$ cat config.mk
export PLATFORM = ihp-sg13g2
export DESIGN_NAME = prog_mem_arbiter
export DESIGN_NICKNAME = d
export VERILOG_FILES = /design/src/rtl/prog_mem_arbiter.sv
export SDC_FILE = /design/constraint.sdc
export NUM_CORES = 1
export LEC_CHECK = 0
export BUFFER_PORTS_ARGS = -buffer_cell sg13g2_buf_4
export CAP_MARGIN = 20
export CORE_MARGIN = 25
export CORE_UTILIZATION = 45
export CTS_BUF_LIST = sg13g2_buf_8
export DETAILED_ROUTE_END_ITERATION = 12
export PLACE_DENSITY = 0.77
export SLEW_MARGIN = 20
export SYNTH_ARGS = -nofsm -noshare
export SYNTH_HDL_FRONTEND = slang
export SYNTH_SLANG_ARGS = --single-unit
$ cat constraint.sdc
create_clock -name clk -period 2.86 [get_ports clk]
set_clock_uncertainty 0.2 [all_clocks]
set_input_delay 0.858 -clock clk [delete_from_list [all_inputs] [get_ports clk]]
set_output_delay 0.858 -clock clk [all_outputs]
set_load 0.005 [all_outputs]
$ cat src/rtl/prog_mem_arbiter.sv
// Program-memory port arbiter: shares one read port between instruction fetch
// and the 3-cycle LPM (load program memory) byte-load sequence.
module prog_mem_arbiter #(
    parameter int ADDR_W = 14,
    parameter int DATA_W = 16
) (
    input  logic              clk,
    input  logic              reset,
    input  logic              fetch_req,
    input  logic [ADDR_W-1:0] fetch_addr,
    output logic              fetch_valid,
    output logic [DATA_W-1:0] fetch_data,
    output logic              fetch_stall,
    input  logic              lpm_start,
    input  logic [1:0]        lpm_mode,
    input  logic [4:0]        lpm_rd,
    input  logic [15:0]       z_in,
    output logic [ADDR_W-1:0] pmem_addr,
    output logic              pmem_rd,
    input  logic [DATA_W-1:0] pmem_rdata,
    output logic              rf_we,
    output logic [4:0]        rf_waddr,
    output logic [7:0]        rf_wdata,
    output logic              z_we,
    output logic [15:0]       z_out,
    output logic              lpm_busy,
    output logic              lpm_done
);

    typedef enum logic [1:0] {
        IDLE     = 2'd0,
        LPM_ADDR = 2'd1,
        LPM_DATA = 2'd2,
        LPM_WB   = 2'd3
    } state_t;

    state_t      r_state;
    state_t      w_state_next;
    logic [15:0] r_z;
    logic [4:0]  r_rd;
    logic [1:0]  r_mode;
    logic [7:0]  r_byte;
    logic        r_fetch_pend;

    logic        w_idle;
    logic        w_lpm_accept;
    logic        w_fetch_accept;
    logic [7:0]  w_sel_byte;

    assign w_idle         = (r_state == IDLE);
    // LPM wins a same-cycle collision; the fetch is refused via fetch_stall.
    assign w_lpm_accept   = !reset && w_idle && lpm_start;
    assign w_fetch_accept = !reset && w_idle && fetch_req && !lpm_start;
    assign w_sel_byte     = r_z[0] ? pmem_rdata[15:8] : pmem_rdata[7:0];

    always_ff @(posedge clk) begin
        if (reset) begin
            r_state      <= IDLE;
            r_z          <= 16'd0;
            r_rd         <= 5'd0;
            r_mode       <= 2'd0;
            r_byte       <= 8'd0;
            r_fetch_pend <= 1'b0;
        end else begin
            r_state      <= w_state_next;
            r_fetch_pend <= w_fetch_accept;
            if (w_lpm_accept) begin
                r_z    <= z_in;
                r_rd   <= lpm_rd;
                r_mode <= lpm_mode;
            end
            if (r_state == LPM_DATA) begin
                r_byte <= w_sel_byte;
            end
        end
    end

    always_comb begin
        w_state_next = r_state;
        fetch_valid  = 1'b0;
        fetch_data   = '0;
        fetch_stall  = 1'b0;
        pmem_addr    = '0;
        pmem_rd      = 1'b0;
        rf_we        = 1'b0;
        rf_waddr     = 5'd0;
        rf_wdata     = 8'd0;
        z_we         = 1'b0;
        z_out        = 16'd0;
        lpm_busy     = 1'b0;
        lpm_done     = 1'b0;

        // While reset is asserted every output is held low, including a
        // fetch response that would otherwise appear this cycle.
        if (!reset) begin
            fetch_valid = r_fetch_pend;
            fetch_data  = r_fetch_pend ? pmem_rdata : '0;
            fetch_stall = lpm_start || !w_idle;
            lpm_busy    = !w_idle;

            case (r_state)
                IDLE: begin
                    if (lpm_start) begin
                        w_state_next = LPM_ADDR;
                    end else if (fetch_req) begin
                        pmem_rd   = 1'b1;
                        pmem_addr = fetch_addr;
                    end
                end
                LPM_ADDR: begin
                    pmem_rd      = 1'b1;
                    pmem_addr    = r_z[ADDR_W:1];
                    w_state_next = LPM_DATA;
                end
                LPM_DATA: begin
                    w_state_next = LPM_WB;
                end
                LPM_WB: begin
                    rf_we        = 1'b1;
                    rf_wdata     = r_byte;
                    rf_waddr     = (r_mode == 2'b00) ? 5'd0 : r_rd;
                    lpm_done     = 1'b1;
                    // Reserved mode 11 falls through as plain LPM Rd,Z.
                    if (r_mode == 2'b10) begin
                        z_we  = 1'b1;
                        z_out = r_z + 16'd1;
                    end
                    w_state_next = IDLE;
                end
                default: begin
                    w_state_next = IDLE;
                end
            endcase
        end
    end

endmodule

==> metrics.log, run 1 <==
[metrics] status: complete, no violations
[metrics] area taken by flip-flops and latches: 0.001666 mm2
[metrics] number of hold-slack violations in the final timing report: 0
[metrics] net switching power: 0.2354 mW
[metrics] # Taps: 0
[metrics] overall power of the completed layout: 1.260 mW
[metrics] static leakage: 188.3 nW
[metrics] PortBufs: 122
[metrics] Max stage delay cell, worst path: sg13g2_buf_2
[metrics] count of non-filler cells in the finished layout: 464
[metrics] final critical-path setup slack: 0.1234 ns
[metrics] share of power burned in combinational logic: 13.0%
[metrics] worst setup path category: input pin to output port
[metrics] effective utilization at floorplan: 47.50%
[metrics] data arrival time at the worst-slack endpoint: 1.68 ns
[metrics] clock slew seen by the registers of the worst setup and hold paths: 0.03 ns
[metrics] simple-gate area share of the yosys netlist: 30.77%
[metrics] synth top area cells: sg13g2_dfrbpq_1, sg13g2_nand2_1, sg13g2_nor2_1
[metrics] R2R cell count: 5
[metrics] chip height: 145.2 um
[metrics] portion of total power attributed to sequential cells: 57.1%
[metrics] share of final-layout standard cells stronger than drive strength 1: 30.17%
[metrics] Hold-fix buffers, CTS: 0
[metrics] GRT Total Usage: 7.500%
[metrics] sinks on the clock net: 34
[metrics] DRC marker count from the first detailed-route iteration: 129
[metrics] Worst Hold Slack: 0.1010 ns
[metrics] worst slew margin relative to its limit: 82.19%
[metrics] maximum buffer depth of the clock tree: 2
[metrics] area grow syn2layout: 53.25%
[metrics] post-synthesis share of cell area spent on xor and xnor gates: 5.344%
[metrics] critical path's largest stage delay: 0.15 ns
[metrics] element type at the critical path start: input pin
[metrics] H-tree levels: 3
[metrics] clock latency on the worst-skew pair: 0.17 ns
[metrics] terminus of the critical flop-to-flop path: r_z[4]
[metrics] final wirelength: 11500 um
[metrics] pins over their fanout limit: 0
[metrics] launching point of the worst reg2reg path: r_state[0]
[metrics] Core Region: 0.008578 mm2
[metrics] Reg2Reg Setup Slack: 1.32 ns
[metrics] accumulated negative setup slack: 0 ns
[metrics] crit share post-route: 95.69%
[metrics] total placed cells including tap cells: 449
[metrics] summed instance area of the synthesized netlist: 0.004075 mm2
[metrics] first-pass GRT wire length: 17520 um
[metrics] cell type with the highest aggregate area in the netlist: sg13g2_dfrbpq_1
[metrics] clock network fraction of design power: 29.9%
[metrics] clock tree from TritonCTS: done
[metrics] cell area after layout: 0.006245 mm2
[metrics] power density cells: 201.7 mW/mm2
[metrics] count of pins over their slew limit: 0
[metrics] number of iterations in the first detailed-routing pass: 4
[metrics] die area: 0.02107 mm2
[metrics] Compound-Gate Fraction of Synth Area: 9.338%
[metrics] switch share: 18.69%
[metrics] flip-flop and latch count after synthesis: 34
[metrics] path type of the worst min-delay path: flop to flop
[metrics] maximum net fanout on the critical path: 8
[metrics] total gr overflow: 0
[metrics] Layout Utilization: 72.80%
[metrics] Worst Hold Endpoint: r_rd[1]
[metrics] data required time at the worst endpoint: 1.80 ns
[metrics] DR WL/cell: 24.79 um
[metrics] via count: 2366
[metrics] highest attainable clock frequency: 365.4 MHz
[metrics] cell area after placement: 0.005998 mm2
[metrics] count of antenna diodes in the layout: 0
[metrics] pin count of the biggest net entering global routing: 9
[metrics] DR DRC count: 0
[metrics] count of yosys warnings during synthesis: 1
[metrics] remaining antenna violation count: 0
[metrics] largest family of logic cells by synthesized area: simple AND/OR/NAND/NOR gates
[metrics] fill cell total of the finished layout: 443
[metrics] footprint of the multi-input gates: 0.001998 mm2
[metrics] RSZ-0062 raised after global routing: no
[metrics] via count of the first global-routing pass: 2476
[metrics] total clock buffers created by CTS: 9
[metrics] number of unique standard cell types used by synthesis: 29
[metrics] number of top-level design ports: 123
[metrics] number of nets in the final layout: 517
[metrics] crit-path cells: buf_4, buf_1, buf_1, nor2b_2, buf_2, and2_1, buf_4
[metrics] buffer cell driving the clock tree root: sg13g2_buf_8
[metrics] count of cells along the worst hold path: 2
[metrics] max-cap check violation count: 0
[metrics] proportion of netlist area held by the largest area contributor: 40.88%
[metrics] number of core rows: 24
[metrics] setup violators final: 0
[metrics] Pint: 1.024 mW
[metrics] number of antenna violations at the first check in global routing: 0
[metrics] syn_area_per_cell: 14.15 um2
[metrics] global placement routability congestion: 0.5679
[metrics] Chip Width: 145.2 um
[metrics] final worst path period need: 2.737 ns
[metrics] via count normalized by instance count: 5.099
[metrics] endpoint type of the worst setup path: output port
[metrics] proportion of synthesized chip area in sequential cells: 40.88%
[metrics] dpl hpwl: 9787 um
[metrics] Slew @ Worst Pin: 0.4466 ns
[metrics] worst slack at placement: 0.08874 ns
[metrics] mux contribution to synthesized area: 3.562%
[metrics] start point of the worst hold path: r_rd[1]
[metrics] Worst VDD drop: 2.723 mV
[metrics] gate count of the mapped netlist: 288
## worst max path at each step
stage	from	to	slack (ns)	cells past startpoint
6_report	reset	fetch_data[7]	0.12	7
5_1_grt	reset	fetch_data[13]	0.04	7
4_1_cts	reset	fetch_data[13]	0.09	7
3_5_place_dp	reset	fetch_data[13]	0.09	7
3_3_place_gp	reset	fetch_data[13]	0.15	7
2_1_floorplan	reset	z_out[10]	0.38	6
## routing by layer
metal / track usage (%) / wire, um / up-vias / part of all wire (%)
Metal5: 0 / 0 / - / 0
Metal4: 0 / 191 / 0 / 1.7
Metal1: - / - / 1281 / -
Metal2: 19.35 / 6485 / 1048 / 56
Metal3: 11.53 / 4827 / 37 / 42
## layout make-up
class / count / share of cell area, %
clock buffers: 9 / 3.399
clock inverters: 6 / 0.5230
inverters: 20 / 1.743
multi-input cells: 212 / 31.99
flip-flops and latches: 34 / 26.67
tie cells: 34 / 3.951
repair buffers: 149 / 31.73
## synthesized netlist by cell type, drive strengths merged
library cell	number
a21o	3
a21oi	1
a22oi	14
and2	24
and4	2
buf	21
dfrbpq	34
inv	20
mux2	8
nand2	45
nand2b	2
nand3	4
nand3b	1
nand4	3
nor2	44
nor2b	2
nor3	16
nor4	6
o21ai	20
or2	2
tiehi	1
xnor2	11
xor2	4
## sequential cells by signal, summed over array words and instances (netlist names)
| signal | cells |
|---|---|
| r_z | 16 |
| r_byte | 8 |
| r_rd | 5 |
| r_mode | 2 |
| r_state | 2 |
| r_fetch_pend | 1 |
## placed cells by master (no fill, tap or decap), types with 3 or more instances in the layout
master,netlist,layout
sg13g2_and2_1,24,24
sg13g2_xor2_1,4,4
sg13g2_nor4_1,6,6
sg13g2_mux2_1,8,8
sg13g2_buf_2,4,4
sg13g2_o21ai_1,20,20
sg13g2_a22oi_1,14,14
sg13g2_buf_8,7,9
sg13g2_buf_4,3,123
sg13g2_buf_1,7,22
sg13g2_inv_1,20,26
sg13g2_nand2_1,44,44
sg13g2_nand3_1,4,4
sg13g2_nor2_1,42,42
sg13g2_dfrbpq_1,34,34
sg13g2_tiehi,1,34
sg13g2_a21o_1,3,3
sg13g2_nor3_1,16,16
sg13g2_nand4_1,3,3
sg13g2_xnor2_1,11,11
## power groups by stage
stage          Combinational, mW  Sequential [mW]  Clock (mW)
6_report                   0.164            0.719       0.377
4_1_cts                    0.164            0.719       0.380
3_3_place_gp               0.161            0.724           0
2_1_floorplan             0.0905            0.717           0
5_1_grt                    0.181            0.723       0.406
3_5_place_dp               0.163            0.724           0
## what timing repair did
| action | 4_1_cts | 5_1_grt |
|---|---|---|
| setup buffers | 0 | 0 |
| gates resized for setup | 0 | 1 |
| setup endpoints to repair | 0 | 1 |
## logic make-up after synthesis
logic type | after synthesis
simple gates | 151
buf+inv | 41
compound gates | 38
flops | 34
xor+xnor | 15
mux | 8
other cells | 1
## critical path: cells and delay by family
family / cells / cell delay [ns]
buf+inv: 5 / 0.57
simple gates: 2 / 0.25
Note: power is estimated with default switching activity, not from simulation.
==> run 2: changes to the inputs <==
--- a/config.mk
+++ b/config.mk
@@ -8,10 +8,10 @@
 export BUFFER_PORTS_ARGS = -buffer_cell sg13g2_buf_4
 export CAP_MARGIN = 20
 export CORE_MARGIN = 25
-export CORE_UTILIZATION = 45
+export CORE_UTILIZATION = 40
 export CTS_BUF_LIST = sg13g2_buf_8
 export DETAILED_ROUTE_END_ITERATION = 12
-export PLACE_DENSITY = 0.77
+export PLACE_DENSITY = 0.7
 export SLEW_MARGIN = 20
 export SYNTH_ARGS = -nofsm -noshare
 export SYNTH_HDL_FRONTEND = slang
==> run 2 against run 1 <==
Against the previous run: first-iteration DRC count increased by 8.5%; non-clock buffer count decreased by 1; routed wire length increased by 1.4%; flip-flop and latch count unchanged; cell area decreased by 0.29%; sequential share of layout area increased by 0.078 points; via count decreased by 0.55%; count of clock-buffer cells in the layout unchanged.
==> metrics.log, run 2 (synthesis gave the netlist of run 1 again) <==
[metrics] power density cells: 202.2 mW/mm2 (+0.23%)
[metrics] data required time at the worst endpoint: 1.80 ns (about the same)
[metrics] maximum buffer depth of the clock tree: 2 (unchanged)
[metrics] element type at the critical path start: input pin
[metrics] Hold-fix buffers, CTS: 0 (unchanged)
[metrics] endpoint type of the worst setup path: output port
[metrics] count of pins over their slew limit: 0 (unchanged)
[metrics] chip height: 150.9 um (+4.0%)
[metrics] clock tree from TritonCTS: done
[metrics] count of non-filler cells in the finished layout: 463 (-0.22%)
[metrics] launching point of the worst reg2reg path: r_state[0]
[metrics] die area: 0.02278 mm2 (+8.1%)
[metrics] Pint: 1.024 mW (about the same)
[metrics] path type of the worst min-delay path: flop to flop
[metrics] worst slew margin relative to its limit: 84.63% (+2.4 points)
[metrics] portion of total power attributed to sequential cells: 57.3% (+0.2 points)
[metrics] global placement routability congestion: 0.5828 (+2.6%)
[metrics] worst setup path category: input pin to output port
[metrics] number of top-level design ports: 123 (unchanged)
[metrics] RSZ-0062 raised after global routing: no
[metrics] R2R cell count: 6 (+1)
[metrics] H-tree levels: 3 (unchanged)
[metrics] most common cell after layout, fill and taps aside: sg13g2_buf_4
[metrics] clock network fraction of design power: 29.9% (about the same)
[metrics] count of antenna diodes in the layout: 0 (unchanged)
[metrics] # Taps: 0 (unchanged)
[metrics] static leakage: 269.0 nW (+43%)
[metrics] total clock buffers created by CTS: 9 (unchanged)
[metrics] count of cells along the worst hold path: 2 (unchanged)
[metrics] maximum net fanout on the critical path: 8 (unchanged)
[metrics] highest attainable clock frequency: 364.8 MHz (-0.17%)
[metrics] Core Region: 0.009859 mm2 (+15%)
[metrics] DR DRC count: 0 (unchanged)
[metrics] Worst Hold Endpoint: r_rd[1]
[metrics] total placed cells including tap cells: 448 (-0.22%)
[metrics] via count normalized by instance count: 5.082 (-0.33%)
[metrics] GRT Total Usage: 7.008% (-0.49 points)
[metrics] area grow syn2layout: 52.80%
[metrics] final worst path period need: 2.741 ns (+0.004623 ns)
[metrics] remaining antenna violation count: 0 (unchanged)
[metrics] max reg flops: 16 (unchanged)
[metrics] accumulated negative setup slack: 0 ns (unchanged)
[metrics] DRC marker count from the first detailed-route iteration: 140 (+8.5%)
[metrics] data arrival time at the worst-slack endpoint: 1.68 ns (about the same)
[metrics] sinks on the clock net: 34 (unchanged)
[metrics] final wirelength: 11660 um (+1.4%)
[metrics] Slew @ Worst Pin: 0.3854 ns (-0.06125 ns)
[metrics] Worst VDD drop: 1.460 mV (-46%)
[metrics] status: complete, no violations
[metrics] start point of the worst hold path: r_rd[1]
[metrics] PortBufs: 122 (unchanged)
[metrics] clock slew seen by the registers of the worst setup and hold paths: 0.03 ns (about the same)
[metrics] switch share: 18.68% (about the same)
[metrics] post-CTS setup buffer count: 0 (unchanged)
[metrics] crit share post-route: 95.85% (+0.16 points)
[metrics] registers with the highest flip-flop counts: r_z: 16 flops, r_byte: 8 flops, r_rd: 5 flops
[metrics] max-cap check violation count: 0 (unchanged)
[metrics] first-pass GRT wire length: 17000 um (-3.0%)
[metrics] setup violators final: 0 (unchanged)
[metrics] net switching power: 0.2352 mW (about the same)
[metrics] total gr overflow: 0 (unchanged)
[metrics] number of antenna violations at the first check in global routing: 0 (unchanged)
[metrics] effective utilization at floorplan: 41.33% (-6.2 points)
[metrics] share of power burned in combinational logic: 12.8% (-0.2 points)
[metrics] number of resized instances in the post-cts repair step: 0 (unchanged)
[metrics] commonest non-fill, non-tap cells in the layout: sg13g2_buf_4, sg13g2_nand2_1, sg13g2_nor2_1
[metrics] Chip Width: 150.9 um (+4.0%)
[metrics] number of nets in the final layout: 516 (-0.19%)
[metrics] pin count of the biggest net entering global routing: 9 (unchanged)
[metrics] via count: 2353 (-0.55%)
[metrics] via count of the first global-routing pass: 2395 (-3.3%)
[metrics] Reg2Reg Setup Slack: 1.46 ns (+0.14 ns)
[metrics] clock latency on the worst-skew pair: 0.17 ns (about the same)
[metrics] terminus of the critical flop-to-flop path: r_z[13]
[metrics] dpl hpwl: 10130 um (+3.5%)
[metrics] number of iterations in the first detailed-routing pass: 4 (unchanged)
[metrics] number of hold-slack violations in the final timing report: 0 (unchanged)
[metrics] number of core rows: 26 (+8.3%)
[metrics] buffer cell driving the clock tree root: sg13g2_buf_8
[metrics] share of final-layout standard cells stronger than drive strength 1: 29.59% (-0.58 points)
[metrics] most flop-heavy register: r_z
[metrics] DR WL/cell: 25.19 um (+1.6%)
[metrics] pins over their fanout limit: 0 (unchanged)
run 2: cell types whose count changed in the layout (fill, tap and decap cells not counted), sizes merged:
| cell | before | now |
|---|---|---|
| buf | 158 | 157 |
run 2: worst max-delay path, cell delays in order:
cell,delay [ns]
sg13g2_buf_4,0.08
sg13g2_inv_1,0.05
sg13g2_and4_1,0.27
sg13g2_buf_1,0.20
sg13g2_a22oi_1,0.09
sg13g2_inv_1,0.05
sg13g2_buf_4,0.09
run 2: metrics by stage:
| step | instance area [um2] | util [%] | power [mW] | setup slack (ns) | hold WS (ns) |
|---|---|---|---|---|---|
| 5_1_grt | 6227 | 63.16 | 1.311 | 0.05284 | 0.1315 |
| 3_5_place_dp | 5982 | 60.67 | 0.8873 | 0.1197 | 0.1003 |
| 4_1_cts | 6227 | 63.16 | 1.267 | 0.1174 | 0.1078 |
| 6_report | 6227 | 63.16 | 1.259 | 0.1187 | 0.1021 |
| 2_1_floorplan | 4315 | - | 0.8079 | 0.3750 | 0.08064 |
| 3_3_place_gp | 5982 | 60.67 | 0.8849 | 0.1464 | 0.09399 |
run 2: layout make-up:
cell class / instances / area [um2]
Fill cell: 557 / 3632
Multi-Input combinational cell: 212 / 1998
Timing Repair Buffer: 148 / 1963
Sequential cell: 34 / 1666
Tie cell: 34 / 246.8
Clock buffer: 9 / 212.3
Inverter: 20 / 108.9
Clock inverter: 6 / 32.66
run 2: worst max-delay path by stage:
| stage | startpoint | endpoint | slack [ns] | cells after the start |
|---|---|---|---|---|
| 6_report | reset | pmem_addr[4] | 0.12 | 7 |
| 5_1_grt | reset | pmem_addr[4] | 0.05 | 7 |
| 3_5_place_dp | reset | pmem_addr[4] | 0.12 | 7 |
| 3_3_place_gp | reset | pmem_addr[1] | 0.15 | 7 |
| 2_1_floorplan | reset | z_out[10] | 0.38 | 6 |
| 4_1_cts | reset | pmem_addr[4] | 0.12 | 7 |
run 2: per-layer routing:
metal	vias up	global-route usage (%)	routed length, um
Metal1	1275	-	-
Metal2	1050	17.30	6019
Metal3	28	11.40	5458
Metal4	0	0	187
Metal5	-	0	0
run 2: power groups by stage:
stage | registers (mW) | clock network (mW) | logic (mW)
final | 0.721 | 0.377 | 0.161
after global placement | 0.726 | 0 | 0.159
after floorplan | 0.717 | 0 | 0.0905
after detailed placement | 0.726 | 0 | 0.161
after global routing | 0.725 | 0.407 | 0.179
after CTS | 0.721 | 0.384 | 0.162
==> run 3: changes to the inputs <==
--- a/config.mk
+++ b/config.mk
@@ -5,7 +5,7 @@
 export SDC_FILE = /design/constraint.sdc
 export NUM_CORES = 1
 export LEC_CHECK = 0
-export BUFFER_PORTS_ARGS = -buffer_cell sg13g2_buf_4
+export BUFFER_PORTS_ARGS = -buffer_cell sg13g2_buf_2
 export CAP_MARGIN = 20
 export CORE_MARGIN = 25
 export CORE_UTILIZATION = 40
==> run 3 against run 2 <==
Against the previous run: register-to-register slack improved by 0.03 ns; die area unchanged; routed wire length shrank 3.1%; sequential power barely moved; largest cell class unchanged; core utilization shrank 6.8 points; critical path depth stayed put; critical endpoint is now pmem_addr[12]; first-iteration DRC count fell by 16%; largest power group unchanged.
==> metrics.log, run 3 (synthesis gave the netlist of run 1 again) <==
[metrics] via count normalized by instance count: 5.006 (-1.5%)
[metrics] buffer cell driving the clock tree root: sg13g2_buf_8
[metrics] Slew @ Worst Pin: 0.3647 ns (-0.02069 ns)
[metrics] final critical-path setup slack: 0.1010 ns (-0.01774 ns)
[metrics] global placement routability congestion: 0.5841 (+0.22%)
[metrics] routed wl Metal3: 5001 um (-8.4%)
[metrics] chip height: 150.9 um (unchanged)
[metrics] DR DRC count: 0 (unchanged)
[metrics] Core Region: 0.009859 mm2 (unchanged)
[metrics] highest attainable clock frequency: 362.5 MHz (-0.64%)
[metrics] count of cells along the worst hold path: 2 (unchanged)
[metrics] first-pass GRT wire length: 16540 um (-2.7%)
[metrics] area taken by flip-flops and latches: 0.001666 mm2 (unchanged)
[metrics] fill cell total of the finished layout: 596 (+7.0%)
[metrics] DRC marker count from the first detailed-route iteration: 118 (-16%)
[metrics] overall power of the completed layout: 1.232 mW (-2.2%)
[metrics] most common cell after layout, fill and taps aside: sg13g2_buf_2
[metrics] path type of the worst min-delay path: flop to flop
[metrics] launching point of the worst reg2reg path: r_state[0]
[metrics] DR WL/cell: 24.41 um (-3.1%)
[metrics] Worst VDD drop: 4.014 mV (+170%)
[metrics] commonest non-fill, non-tap cells in the layout: sg13g2_buf_2, sg13g2_nand2_1, sg13g2_nor2_1
[metrics] data required time at the worst endpoint: 1.80 ns (about the same)
[metrics] dpl hpwl: 9595 um (-5.3%)
[metrics] final wirelength: 11300 um (-3.1%)
[metrics] static leakage: 291.0 nW (+8.2%)
[metrics] wl on Metal2: 6133 um (+1.9%)
[metrics] R2R cell count: 5 (-1)
[metrics] crit share post-route: 96.47% (+0.62 points)
[metrics] PortBufs: 122 (unchanged)
[metrics] accumulated negative setup slack: 0 ns (unchanged)
[metrics] terminus of the critical flop-to-flop path: r_z[1]
[metrics] setup violators final: 0 (unchanged)
[metrics] number of top-level design ports: 123 (unchanged)
[metrics] number of resized instances in the post-cts repair step: 0 (unchanged)
[metrics] clock latency on the worst-skew pair: 0.17 ns (about the same)
[metrics] count of non-filler cells in the finished layout: 463 (unchanged)
[metrics] total gr overflow: 0 (unchanged)
[metrics] via count: 2318 (-1.5%)
[metrics] number of antenna violations at the first check in global routing: 0 (unchanged)
[metrics] data arrival time at the worst-slack endpoint: 1.70 ns (+0.02 ns)
[metrics] clock slew seen by the registers of the worst setup and hold paths: 0.03 ns (about the same)
[metrics] maximum net fanout on the critical path: 8 (unchanged)
[metrics] Critical path origin: reset
[metrics] element type at the critical path start: input pin
[metrics] die area: 0.02278 mm2 (unchanged)
[metrics] capture point of the worst path: pmem_addr[12]
[metrics] Reg2Reg Setup Slack: 1.49 ns (+0.03 ns)
[metrics] endpoint type of the worst setup path: output port
[metrics] share of final-layout standard cells stronger than drive strength 1: 29.37% (-0.22 points)
[metrics] worst slack at placement: 0.1072 ns (-0.01253 ns)
[metrics] # Taps: 0 (unchanged)
[metrics] GRT Total Usage: 6.739% (-0.27 points)
[metrics] Chip Width: 150.9 um (unchanged)
[metrics] pins over their fanout limit: 0 (unchanged)
[metrics] status: complete, no violations
[metrics] total clock buffers created by CTS: 9 (unchanged)
[metrics] registers with the highest flip-flop counts: r_z: 16 flops, r_byte: 8 flops, r_rd: 5 flops
[metrics] routed wire length on Metal4: 165 um (-12%)
[metrics] maximum buffer depth of the clock tree: 2 (unchanged)
[metrics] sinks on the clock net: 34 (unchanged)
[metrics] footprint of the multi-input gates: 0.001998 mm2 (unchanged)
[metrics] area grow syn2layout: 36.46%
[metrics] power density cells: 221.5 mW/mm2 (+9.5%)
[metrics] effective utilization at floorplan: 41.33% (unchanged)
[metrics] remaining antenna violation count: 0 (unchanged)
[metrics] number of hold-slack violations in the final timing report: 0 (unchanged)
[metrics] max reg flops: 16 (unchanged)
[metrics] final worst path period need: 2.759 ns (+0.01774 ns)
[metrics] most flop-heavy register: r_z
[metrics] worst setup path category: input pin to output port
[metrics] Layout Utilization: 56.40% (-6.8 points)
[metrics] total placed cells including tap cells: 448 (unchanged)
[metrics] clock tree from TritonCTS: done
[metrics] pin count of the biggest net entering global routing: 9 (unchanged)
[metrics] count of pins over their slew limit: 0 (unchanged)
[metrics] H-tree levels: 3 (unchanged)
[metrics] number of iterations in the first detailed-routing pass: 6 (+2)
[metrics] Hold-fix buffers, CTS: 0 (unchanged)
[metrics] number of nets in the final layout: 516 (unchanged)
[metrics] RSZ-0062 raised after global routing: no
[metrics] worst slew margin relative to its limit: 85.46% (+0.83 points)
[metrics] number of core rows: 26 (unchanged)
[metrics] via count of the first global-routing pass: 2394 (-0.042%)
[metrics] post-CTS setup buffer count: 0 (unchanged)
[metrics] count of antenna diodes in the layout: 0 (unchanged)
[metrics] max-cap check violation count: 0 (unchanged)
==> run 3: changes by cell type in the layout (fill, tap and decap cells not counted) <==
cell,change
sg13g2_buf_1,+1
sg13g2_buf_4,-122
sg13g2_buf_2,+121
==> run 3: through the flow <==
step | hold WS [ns] | area (um2)
finish | 0.1011 | 5561
global route | 0.1240 | 5561
CTS | 0.1049 | 5561
detailed placement | 0.09749 | 5316
global placement | 0.09440 | 5316
floorplan | 0.08064 | 4315
==> run 3: final cells by class <==
class                   count  share of cell area (%)
flip-flops and latches     34                   29.95
repair buffers            148                   23.33
clock inverters             6                  0.5873
clock buffers               9                   3.817
tie cells                  34                   4.437
multi-input cells         212                   35.92
inverters                  20                   1.958
==> run 3: report_power, final <==
| group | internal [mW] | switching [mW] | total [mW] |
|---|---|---|---|
| Sequential | 0.696 | 0.0251 | 0.721 |
| Clock | 0.237 | 0.137 | 0.374 |
| Combinational | 0.0675 | 0.0691 | 0.137 |
| Total | 1.00 | 0.231 | 1.23 |
==> run 3: how the worst min path moves through the flow <==
| stage | start | end | slack, ns |
|---|---|---|---|
| after floorplan | r_mode[0] | r_mode[0] | 0.08 |
| after global placement | r_mode[0] | r_mode[0] | 0.09 |
| after detailed placement | r_rd[2] | r_rd[2] | 0.1 |
| after CTS | r_z[15] | r_z[15] | 0.10 |
| after global routing | r_mode[0] | r_mode[0] | 0.12 |
| final | r_z[15] | r_z[15] | 0.10 |
==> run 3: per-layer routing <==
| layer | GRT usage (%) | part of all wire, % | up-vias |
|---|---|---|---|
| Metal1 | - | - | 1278 |
| Metal2 | 17.15 | 54 | 1004 |
| Metal3 | 10.57 | 44 | 36 |
| Metal4 | 0 | 1.5 | 0 |
| Metal5 | 0 | 0 | - |
==> run 3: critical path, cell delays in order <==
cell	delay, ns
sg13g2_buf_2	0.10
sg13g2_buf_1	0.12
sg13g2_nor2_2	0.18
sg13g2_buf_1	0.20
sg13g2_a22oi_1	0.12
sg13g2_inv_1	0.04
sg13g2_buf_2	0.08
